==> config.mk <==
export PLATFORM = ihp-sg13g2
export DESIGN_NAME = pll_acq_ctrl
export DESIGN_NICKNAME = d
export VERILOG_FILES = /design/src/rtl/pll_acq_ctrl.sv
export SDC_FILE = /design/constraint.sdc
export NUM_CORES = 1
export LEC_CHECK = 0
export BUFFER_PORTS_ARGS = -buffer_cell sg13g2_buf_2
export CORE_MARGIN = 22
export CORE_UTILIZATION = 40
export CTS_CLUSTER_DIAMETER = 150
export DETAILED_ROUTE_END_ITERATION = 6
export PLACE_DENSITY_LB_ADDON = 0.08
export SYNTH_ARGS = -nofsm -noshare
export SYNTH_HDL_FRONTEND = slang
export SYNTH_SLANG_ARGS = --single-unit
==> constraint.sdc <==
create_clock -name clk -period 3.33 [get_ports clk]
set_input_delay 0.333 -clock clk [delete_from_list [all_inputs] [get_ports clk]]
set_output_delay 0.333 -clock clk [all_outputs]
set_load 0.005 [all_outputs]
==> src/rtl/pll_acq_ctrl.sv <==
// Acquisition and lock sequencer for the PFD PLL: watches frequency-error samples,
// steps IDLE -> ACQ -> SETTLE -> TRACK and drives counter clear, loop mode and gain shifts.
module pll_acq_ctrl #(
  parameter int WIDTH      = 24,
  parameter int ACQ_THR    = 16,
  parameter int ACQ_CNT    = 4,
  parameter int LOSS_THR   = 64,
  parameter int LOSS_CNT   = 3,
  parameter int SETTLE_CYC = 8,
  parameter int TIMEOUT    = 1000,
  parameter int KP_ACQ     = 2,
  parameter int KI_ACQ     = 4,
  parameter int KP_TRK     = 5,
  parameter int KI_TRK     = 9
) (
  input  logic                    clk,
  input  logic                    rst_n,
  input  logic                    en,
  input  logic                    start,
  input  logic                    stop,
  input  logic                    fe_en,
  input  logic signed [WIDTH-1:0] fe_val,
  output logic                    fe_rst,
  output logic                    loop_mode,
  output logic [3:0]              kp_shift,
  output logic [3:0]              ki_shift,
  output logic                    locked,
  output logic                    lock_lost,
  output logic                    acq_fail,
  output logic [1:0]              state
);

  typedef enum logic [1:0] {
    IDLE   = 2'd0,
    ACQ    = 2'd1,
    SETTLE = 2'd2,
    TRACK  = 2'd3
  } state_t;

  localparam int GW = $clog2(ACQ_CNT + 1);
  localparam int TW = $clog2(TIMEOUT + 1);
  localparam int SW = $clog2(SETTLE_CYC + 1);
  localparam int MW = $clog2(LOSS_CNT + 1);

  localparam logic [GW-1:0] GOOD_LAST   = GW'(ACQ_CNT - 1);
  localparam logic [TW-1:0] TMO_LAST    = TW'(TIMEOUT - 1);
  localparam logic [SW-1:0] SETTLE_LAST = SW'(SETTLE_CYC - 1);
  localparam logic [MW-1:0] MISS_LAST   = MW'(LOSS_CNT - 1);

  localparam logic [WIDTH-1:0] ACQ_THR_W  = WIDTH'(ACQ_THR);
  localparam logic [WIDTH-1:0] LOSS_THR_W = WIDTH'(LOSS_THR);
  localparam logic [WIDTH-1:0] MAG_MAX    = {1'b0, {(WIDTH-1){1'b1}}};
  localparam logic [WIDTH-1:0] NEG_MIN    = {1'b1, {(WIDTH-1){1'b0}}};

  state_t          state_reg;
  state_t          state_next;
  logic [GW-1:0]   good_cnt_reg;
  logic [TW-1:0]   tmo_cnt_reg;
  logic [SW-1:0]   settle_cnt_reg;
  logic [MW-1:0]   miss_cnt_reg;

  logic [WIDTH-1:0] mag;
  logic             mag_good;
  logic             mag_bad;
  logic             sample_live;
  logic             tmo_hit;
  logic             good_hit;
  logic             settle_hit;
  logic             loss_hit;
  logic             acq_enter;
  logic             lost_next;
  logic             fail_next;

  // Two's-complement negation of the most-negative value would overflow, so clamp it.
  always_comb begin
    mag = $unsigned(fe_val);
    if (fe_val[WIDTH-1]) begin
      if ($unsigned(fe_val) == NEG_MIN) begin
        mag = MAG_MAX;
      end else begin
        mag = $unsigned(~fe_val) + 1'b1;
      end
    end
  end

  assign mag_good = (mag <= ACQ_THR_W);
  assign mag_bad  = (mag > LOSS_THR_W);

  // fe_rst marks the first ACQ cycle; the counter is still clearing, so its sample is stale.
  assign sample_live = fe_en && !fe_rst;

  assign tmo_hit    = en && (tmo_cnt_reg == TMO_LAST);
  assign good_hit   = sample_live && mag_good && (good_cnt_reg == GOOD_LAST);
  assign settle_hit = en && (settle_cnt_reg == SETTLE_LAST);
  assign loss_hit   = fe_en && mag_bad && (miss_cnt_reg == MISS_LAST);

  always_comb begin
    state_next = state_reg;
    acq_enter  = 1'b0;
    lost_next  = 1'b0;
    fail_next  = 1'b0;
    if (stop) begin
      state_next = IDLE;
    end else begin
      case (state_reg)
        IDLE: begin
          if (start) begin
            state_next = ACQ;
            acq_enter  = 1'b1;
          end
        end
        ACQ: begin
          if (tmo_hit) begin
            fail_next = 1'b1;
            acq_enter = 1'b1;
          end else if (good_hit) begin
            state_next = SETTLE;
          end
        end
        SETTLE: begin
          if (settle_hit) begin
            state_next = TRACK;
          end
        end
        TRACK: begin
          if (loss_hit) begin
            state_next = ACQ;
            acq_enter  = 1'b1;
            lost_next  = 1'b1;
          end
        end
        default: state_next = IDLE;
      endcase
    end
  end

  always_ff @(posedge clk or negedge rst_n) begin
    if (!rst_n) begin
      state_reg      <= IDLE;
      fe_rst         <= 1'b0;
      loop_mode      <= 1'b0;
      kp_shift       <= '0;
      ki_shift       <= '0;
      locked         <= 1'b0;
      lock_lost      <= 1'b0;
      acq_fail       <= 1'b0;
      good_cnt_reg   <= '0;
      tmo_cnt_reg    <= '0;
      settle_cnt_reg <= '0;
      miss_cnt_reg   <= '0;
    end else begin
      state_reg <= state_next;
      fe_rst    <= acq_enter;
      lock_lost <= lost_next;
      acq_fail  <= fail_next;
      locked    <= (state_next == TRACK);
      loop_mode <= (state_next == SETTLE) || (state_next == TRACK);

      case (state_next)
        ACQ: begin
          kp_shift <= 4'(KP_ACQ);
          ki_shift <= 4'(KI_ACQ);
        end
        SETTLE, TRACK: begin
          kp_shift <= 4'(KP_TRK);
          ki_shift <= 4'(KI_TRK);
        end
        default: begin
          kp_shift <= '0;
          ki_shift <= '0;
        end
      endcase

      // Any state change or ACQ re-entry starts every counter from zero.
      if ((state_next != state_reg) || acq_enter) begin
        good_cnt_reg   <= '0;
        tmo_cnt_reg    <= '0;
        settle_cnt_reg <= '0;
        miss_cnt_reg   <= '0;
      end else begin
        case (state_reg)
          ACQ: begin
            if (en && (tmo_cnt_reg != TMO_LAST)) begin
              tmo_cnt_reg <= tmo_cnt_reg + 1'b1;
            end
            if (sample_live) begin
              if (!mag_good) begin
                good_cnt_reg <= '0;
              end else if (good_cnt_reg != GOOD_LAST) begin
                good_cnt_reg <= good_cnt_reg + 1'b1;
              end
            end
          end
          SETTLE: begin
            if (en && (settle_cnt_reg != SETTLE_LAST)) begin
              settle_cnt_reg <= settle_cnt_reg + 1'b1;
            end
          end
          TRACK: begin
            if (fe_en) begin
              if (!mag_bad) begin
                miss_cnt_reg <= '0;
              end else if (miss_cnt_reg != MISS_LAST) begin
                miss_cnt_reg <= miss_cnt_reg + 1'b1;
              end
            end
          end
          default: ;
        endcase
      end
    end
  end

  assign state = state_reg;

endmodule
Yosys cells after proc, flatten, opt, wreduce, memory -nomap -nowiden

Index checks and enable logic that the tools add are counted.

Reductions and logical operators: 25
Bitwise gates (word level): 1
Muxes and demuxes: 36
Add/subtract/negate cells: 5
Order comparisons: 2
Eq/ne operators: 18

Operator list:

| operator                | number |
|---|---|
| $mux W24                | 2 |
| $mux W10                | 3 |
| $add A24 B1 Y24 const B | 1 |
| $eq A24 B24 Y1 const B  | 1 |
| $gt A24 B7 Y1 const B   | 1 |
| $le A24 B5 Y1 const B   | 1 |
| $not A24 Y24            | 1 |
| $mux W2                 | 11 |
| $mux W3                 | 5 |
| $reduce_bool A2 Y1      | 7 |
| $mux W4                 | 3 |
| $add A10 B1 Y10 const B | 1 |
| $eq A10 B10 Y1 const B  | 1 |
| $eq A2 B2 Y1 const B    | 5 |
| $ne A10 B10 Y1 const B  | 1 |
| $logic_and A1 B1 Y1     | 9 |
| $mux W1                 | 8 |
| $pmux W2 S4             | 1 |
| $pmux W4 S2             | 1 |
| $ne A3 B1 Y1 const B    | 2 |
| $pmux W3 S2             | 1 |
| $reduce_and A3 Y1       | 2 |
| $add A4 B1 Y4 const B   | 1 |
| $eq A2 B1 Y1 const B    | 2 |
| other kinds (14)        | 16 |

Register bits after elaboration: 34
Logic and storage cells: 99
Output and inout bits: 15

Depth between registers and ports, before layout

Gate-level depths: netlist of the first run.

Depth after elaboration: 15
Mapped depth: 11
Gate-level depth less buffers: 8

Worst setup path after synthesis of the first run

No wires, ideal clock.

Path kind: in2reg
Start: in fe_val[3]
End: reg miss_cnt_reg[0]
Slack: 1632 ps
Arrival: 1578 ps
Stages: 11
Path buffers: 3
Setup time: 120 ps
Cell sequence: nor4_2 nand3_1 buf_2 a21o_1 a221oi_1 and4_2 a21oi_2 nand3b_1 buf_4 buf_8 nor2_2

Word-level cells in the longest chain between the ends: 15
Elaborated cells on any way between the ends: 29
Classes of those cells: add/sub (1); order compare (2); eq/ne (3); mux (14); bitwise (1); reduce/logical (8)

Ends and longest elaborated chain:

| item                                                                | line | source |
|---|---|---|
| start, declared                                                     | 22   | `input logic signed [WIDTH-1:0] fe_val,` |
| $not A24 Y24                                                        | 81   | `mag = $unsigned(~fe_val) + 1'b1;` |
| $add A24 B1 Y24                                                     | 81   |  |
| $mux W24                                                            | 78   | `if ($unsigned(fe_val) == NEG_MIN) begin` |
| $mux W24 *                                                          | 77   | `if (fe_val[WIDTH-1]) begin` |
| $le A24 B5 Y1                                                       | 86   | `assign mag_good = (mag <= ACQ_THR_W);` |
| $logic_and A1 B1 Y1 (2 in a row)                                    | 93   | `assign good_hit = sample_live && mag_good && (good_cnt_reg == GOOD_LAST);` |
| $mux W2                                                             | 116  | `end else if (good_hit) begin` |
| $mux W2                                                             | 113  | `if (tmo_hit) begin` |
| $pmux W2 S4                                                         | 105  | `case (state_reg)` |
| $mux W2                                                             | 102  | `if (stop) begin` |
| $ne A2 B2 Y1                                                        | 175  | `if ((state_next != state_reg) \|\| acq_enter) begin` |
| $logic_or A1 B1 Y1                                                  | 175  |  |
| $ne A3 B1 Y1 (no line) / $reduce_bool A2 Y1 (equally long branches) | -    |  |
| $reduce_and A3 Y1 (no line)                                         | -    |  |
| end signal, assigned                                                | 204  | `miss_cnt_reg <= miss_cnt_reg + 1'b1;` |
| end, declared                                                       | 60   | `logic [MW-1:0] miss_cnt_reg;` |

Every way passes the cells marked *; elsewhere a longest branch is shown, timed or not. The select of a mux whose other input is x is not followed.
A chain may end at the register's enable or synchronous reset.

Worst setup path in the final report of the first run

Start: in fe_val[3]
End: reg settle_cnt_reg[3]

Word-level cells in the longest chain between the ends: 15
Elaborated cells on any way between the ends: 25
Classes of those cells: add/sub (1); order compare (2); eq/ne (2); mux (11); bitwise (1); reduce/logical (8)

Ends and longest elaborated chain:

| item                             | line | source |
|---|---|---|
| $not A24 Y24                     | 81   |  |
| $add A24 B1 Y24                  | 81   |  |
| $mux W24                         | 78   |  |
| $mux W24 *                       | 77   |  |
| $le A24 B5 Y1                    | 86   |  |
| $logic_and A1 B1 Y1 (2 in a row) | 93   |  |
| $mux W2                          | 116  |  |
| $mux W2                          | 113  |  |
| $pmux W2 S4                      | 105  |  |
| $mux W2                          | 102  |  |
| $ne A2 B2 Y1                     | 175  |  |
| $logic_or A1 B1 Y1 *             | 175  |  |
| $reduce_bool A2 Y1 (no line)     | -    |  |
| $reduce_and A2 Y1 (no line)      | -    |  |
| end signal, assigned             | 196  | `settle_cnt_reg <= settle_cnt_reg + 1'b1;` |
| end, declared                    | 59   | `logic [SW-1:0] settle_cnt_reg;` |

Every way passes the cells marked *; elsewhere a longest branch is shown, timed or not.

==> results.json, run 1 <==
{
  "status": "complete, no violations",
  "p_clk_share_pct": 21.1,
  "grt_usage_pct": 4.80,
  "comb_power_share_pct": 8.9,
  "period_minus_slack_ns": 2.07,
  "taps": 0,
  "grt_pass1_wl_um": 9420,
  "crit_path_end_kind": "flop",
  "fin_skew_ns": 0.00633,
  "synth_seq_cells": 26,
  "hold_viol": 0,
  "grt_util_metal3_pct": 7.36,
  "syn_area_um2": 3140,
  "grt.busiest_layer": "Metal2",
  "dp_hpwl_um": 4960,
  "maxCapViolations": 0,
  "io_pins": 45,
  "gr-usage-metal2_pct": 12.5,
  "worst-setup-path-type": "in -> reg",
  "portBuffers": 42,
  "grt_max_degree": 9,
  "nNetsFinal": 291,
  "power.total_w": 0.000608,
  "worstPathArrival_ns": 2.14,
  "via_per_inst": 5.95,
  "internal-power_w": 0.000503,
  "drt_wl_total_um": 6110,
  "relSlewSlack_pct": 87.0,
  "seqPwrFrac_pct": 70.0,
  "die_x_um": 133,
  "grtUsagemetal4_pct": 0,
  "fin_crit_sh_pct": 62.3,
  "drtAntennaViolNets": 0,
  "reg2reg_slack_ns": 1.58,
  "power_switching_share_pct": 17.1,
  "die_h_um": 133,
  "worstPathRequired_ns": 3.40,
  "yosysTopAreaCell": "dfrbpq_1",
  "synth_top_area_share_pct": 40.5,
  "max_freq_mhz": 482,
  "tns_ns": 0,
  "first_global_vias": 1539,
  "drv_fanout": 0,
  "area_growth_syn_to_layout_pct": 12.8,
  "r2r_end": "tmo_cnt_reg[1]",
  "gp_congestion": 0.509,
  "clock_path_buffers": 2,
  "grt.overflow.total": 0,
  "final_layout_size_suffix_gt1_share_pct": 23.8,
  "wl_metal3_um": 2580,
  "start_util_pct": 40.9,
  "r2r_cells": 9,
  "cts.clk_slew.worst_paths_ns": 0.05,
  "final_max_slew_viol_count": 0,
  "endpoint": "settle_cnt_reg[3]",
  "drc": 0,
  "cellPowerDensity_nw_per_um2": 171,
  "rsz0062_at_grt": "false",
  "yosysWarnings": 1,
  "drtPass1Iterations": 4,
  "p_leak_nw": 267,
  "design.core.area_um2": 7680,
  "syn_area_per_cell_um2": 14.5,
  "postCtsHoldBufs": 0,
  "cts_max_level": 2,
  "synthMostInstantiatedCell": "dfrbpq_1",
  "synthTopCellsByArea": "dfrbpq_1, nor3_1, a21oi_1, nand2_1, nor2_1",
  "fill_cells": 487,
  "dieArea_um2": 17600,
  "synthDistinctLibCells": 35,
  "cts-resized-gates": 0,
  "clock_latency_ns": 0.20,
  "post-cts-setup-buffers": 0,
  "cts.sinks": 26,
  "crit_fanout": 7,
  "antenna_found_initial": 0,
  "numCtsBuffers": 5,
  "rows": 23,
  "cts_tree": "done",
  "vdd_drop_max_uv": 776,
  "yosys-top-cells-count": "dfrbpq_1, nor3_1, nand2_1, nor2_1, a21oi_1",
  "syn_inst": 217,
  "wire_per_inst_um": 23.4,
  "antenna_cells": 0,
  "setup_violations": 0,
  "crit_path_start_kind": "primary input",
  "hold_path.class": "reg -> reg",
  "largest_reg_flops": 10,
  "clockRootBuffer": "buf_4",
  "p_switching_w": 0.000104,
  "drtIter0Drc": 94,
  "ys_seq_area_share_pct": 40.5,
  "metal4WireLength_um": 74,
  "dpl_cell_area_um2": 3460,
  "fin_area_um2": 3550,
  "yosys_most_used_dff": "dfrbpq_1",
  "cp-startpoint": "fe_val[3]",
  "metal2Wirelength_um": 3460,
  "vias": 1552,
  "worstMarginPinSlew_ns": 0.327,
  "r2r-start": "tmo_cnt_reg[7]"
}
-- worst max-delay path: stages --
cell	delay, ns
buf_2	0.07
nor4_2	0.20
nand3_1	0.27
a21o_1	0.18
a221oi_1	0.14
and4_2	0.22
a21oi_2	0.08
nand3b_1	0.32
buf_1	0.22
nor3_1	0.12
-- kinds of logic (layout without fill, tap and decap cells) --
kind of cell,Yosys count,after routing,synth area share (%)
AO/OA/AOI/OAI,33,33,10.4
XOR/XNOR,10,10,4.62
buffers and inverters,29,72,6.76
flip-flops,26,26,40.5
multiplexers,4,4,2.31
other,1,2,0.231
AND/OR/NAND/NOR,114,114,35.2
-- cells in the final DEF (no fill, tap or decap) --
cell type and instances:
a221oi_1 2, buf_4 5, a22oi_1 2, mux2_1 4
nor4_1 2, nor4_2 3, xnor2_1 6, or4_1 2
buf_2 42, and2_1 6, a21oi_2 1, or3_1 1
and4_2 1, o21ai_1 12, nand2_1 17, nor2_1 17
and3_1 4, buf_1 10, nor3_1 18, nand3_1 11
tielo 2, nand4_1 5, nor2b_1 5, nand2b_1 2
a21oi_1 14, nor2b_2 1, xor2_1 4, nand3b_1 1
or2_1 5, a21o_1 2, dfrbpq_1 26, nor2_2 9
inv_1 15, and4_1 4
-- power groups by stage --
stage          clock network [W]  registers, W  logic [W]
6_report                0.000128      0.000426  0.0000540
5_1_grt                 0.000142      0.000425  0.0000595
4_1_cts                 0.000132      0.000425  0.0000543
3_5_place_dp                   0      0.000432  0.0000542
3_3_place_gp                   0      0.000432  0.0000536
2_1_floorplan                  0      0.000432  0.0000286
-- per-stage QoR --
step,cells,util [%],hold slack [ns],setup slack (ns)
3_5_place_dp,254,45.1,0.285,1.03
6_report,261,46.2,0.295,1.26
2_1_floorplan,218,-,0.264,1.63
4_1_cts,261,46.2,0.297,1.23
5_1_grt,261,46.2,0.316,1.05
3_3_place_gp,254,45.1,0.284,1.09
-- how the worst min path moves through the flow --
stage | startpoint | to | slack, ns | cells after the start
final | settle_cnt_reg[3] | settle_cnt_reg[3] | 0.30 | 2
after global routing | settle_cnt_reg[3] | settle_cnt_reg[3] | 0.32 | 2
after CTS | settle_cnt_reg[3] | settle_cnt_reg[3] | 0.30 | 2
after detailed placement | settle_cnt_reg[3] | settle_cnt_reg[3] | 0.29 | 2
after global placement | settle_cnt_reg[3] | settle_cnt_reg[3] | 0.28 | 2
after floorplan | settle_cnt_reg[3] | settle_cnt_reg[3] | 0.26 | 2
-- area by class of cell --
class	instances	area (um^2)	area share (%)
clock buffers	5	72.6	2.05
flip-flops and latches	26	1270	35.9
repair buffers	52	454	12.8
clock inverters	2	10.9	0.307
tie cells	2	14.5	0.409
inverters	13	70.8	2.00
multi-input cells	161	1650	46.5
-- per-layer routing --
layer,up-vias,part of all wire (%)
Metal5,-,0
Metal3,18,42
Metal2,684,57
Metal1,850,-
Metal4,0,1.2
(Power assumes the default switching activity.)
==> run 2, diff against run 1 <==
clock period = 1.8 ns   (was 3.33 ns; I/O delays follow)
==> run 2 against run 1 <==
Non-clock buffer count up 5. Register-to-register slack worse by 1.3 ns. First-iteration DRC count fell by 46%. Global-route usage fell by 0.18 points. Worst setup slack worse by 1.1 ns.
==> results.json, run 2 (synthesis gave the netlist of run 1 again) <==
{
  "status": "complete, no violations",
  "post-cts-setup-buffers": 0,
  "vias": 1521,
  "design.core.area_um2": 7680,
  "rsz0062_at_grt": "false",
  "worst-setup-path-type": "in -> reg",
  "crit_path_end_kind": "flop",
  "vdd_drop_max_uv": 1690,
  "drc": 0,
  "cts_tree": "done",
  "clockRootBuffer": "buf_4",
  "period_minus_slack_ns": 1.64,
  "grt_pass1_wl_um": 9020,
  "fin_cells": 266,
  "nNetsFinal": 296,
  "start_util_pct": 40.9,
  "dp_hpwl_um": 4780,
  "rows": 23,
  "cts_max_level": 2,
  "dp.cells": 259,
  "postCtsHoldBufs": 0,
  "first_global_vias": 1576,
  "cellPowerDensity_nw_per_um2": 311,
  "fin_skew_ns": 0.00606,
  "antenna_cells": 0,
  "wire_per_inst_um": 21.4,
  "portBuffers": 42,
  "maxCapViolations": 0,
  "relSlewSlack_pct": 90.3,
  "setup_violations": 0,
  "numCtsBuffers": 5,
  "grt_max_degree": 9,
  "clock_path_buffers": 2,
  "drtPass1Iterations": 6,
  "final_common_cell": "buf_2",
  "cts.clk_slew.worst_paths_ns": 0.05,
  "via_per_inst": 5.72,
  "dieArea_um2": 17600,
  "gp_congestion": 0.513,
  "p_leak_nw": 267,
  "place_ws_ns": -0.0440,
  "max_freq_mhz": 610,
  "fin_ws_ns": 0.160,
  "clock_latency_ns": 0.19,
  "final_max_slew_viol_count": 0,
  "largest_reg_flops": 10,
  "final_layout_size_suffix_gt1_share_pct": 24.1,
  "grt.overflow.total": 0,
  "whs_ns": 0.193,
  "worstMarginPinSlew_ns": 0.242,
  "taps": 0,
  "antenna_found_initial": 0,
  "area_growth_syn_to_layout_pct": 14.3,
  "hold_viol": 0,
  "die_x_um": 133,
  "grt_usage_pct": 4.62,
  "hold_path.class": "in -> reg",
  "crit_path_start_kind": "primary input",
  "crit_fanout": 8,
  "drtIter0Drc": 51,
  "cts-resized-gates": 0,
  "worstPathArrival_ns": 1.70,
  "die_h_um": 133,
  "drv_fanout": 0,
  "fin_crit_sh_pct": 91.1,
  "final_cell_mix": "buf_2, dfrbpq_1, nor3_1",
  "worstPathRequired_ns": 1.86,
  "io_pins": 45,
  "drtAntennaViolNets": 0,
  "cts.sinks": 26,
  "drt_wl_total_um": 5690
}
run 2: cell count changes in the layout (fill, tap and decap cells not counted):
cell / change
buf_1: +3
buf_2: +1
buf_4: +1
run 2: worst paths after layout:
path                       cells past startpoint  slack (ns)                 to              start
min reg2reg                                    2        0.30  settle_cnt_reg[3]  settle_cnt_reg[3]
max reg2reg                                    9        0.30  settle_cnt_reg[2]     tmo_cnt_reg[7]
max in group asynchronous                      2        1.28     tmo_cnt_reg[1]              rst_n
min                                            4        0.19          lock_lost               stop
max                                           10        0.16  settle_cnt_reg[2]          fe_val[6]
min in group asynchronous                      1        0.22             locked              rst_n
run 2: per-stage QoR:
step	util, %	TNS, ns	total power (W)	instance area [um^2]
after floorplan	-	0	0.000852	3150
after global placement	45.7	-0.0197	0.000901	3510
after detailed placement	45.7	-0.202	0.000901	3510
after CTS	46.8	0	0.00113	3590
after global routing	46.8	0	0.00116	3590
final	46.8	0	0.00112	3590
run 2: worst max-delay path, cell delays in order:
cell and delay [ns]:
buf_2 0.08, nor4_2 0.16, nand3_1 0.23, a21o_1 0.17, a221oi_1 0.14, and4_2 0.22
a21oi_2 0.08, nand3b_1 0.13, buf_1 0.19, nor3_1 0.13
run 2: per-layer routing:
layer | share of wire, % | routed length [um] | track usage (%) | vias up
Metal5 | 0 | 0 | 0 | -
Metal3 | 42 | 2410 | 7.42 | 19
Metal2 | 56 | 3200 | 11.5 | 641
Metal1 | - | - | - | 861
Metal4 | 1.5 | 85 | 0 | 0
run 2: report_power, final:
group | total [W] | internal, W | switching [W]
Sequential | 0.000788 | 0.000785 | 0.00000267
Clock | 0.000227 | 0.000106 | 0.000121
Combinational | 0.000102 | 0.0000434 | 0.0000583
run 2: cell type report:
cell class                 count  area (um^2)
fill                         470         4090
clock buffer                   5         72.6
multi-input combinational    161         1650
clock inverter                 2         10.9
inverter                      13         70.8
sequential                    26         1270
tie                            2         14.5
timing repair buffer          57          499
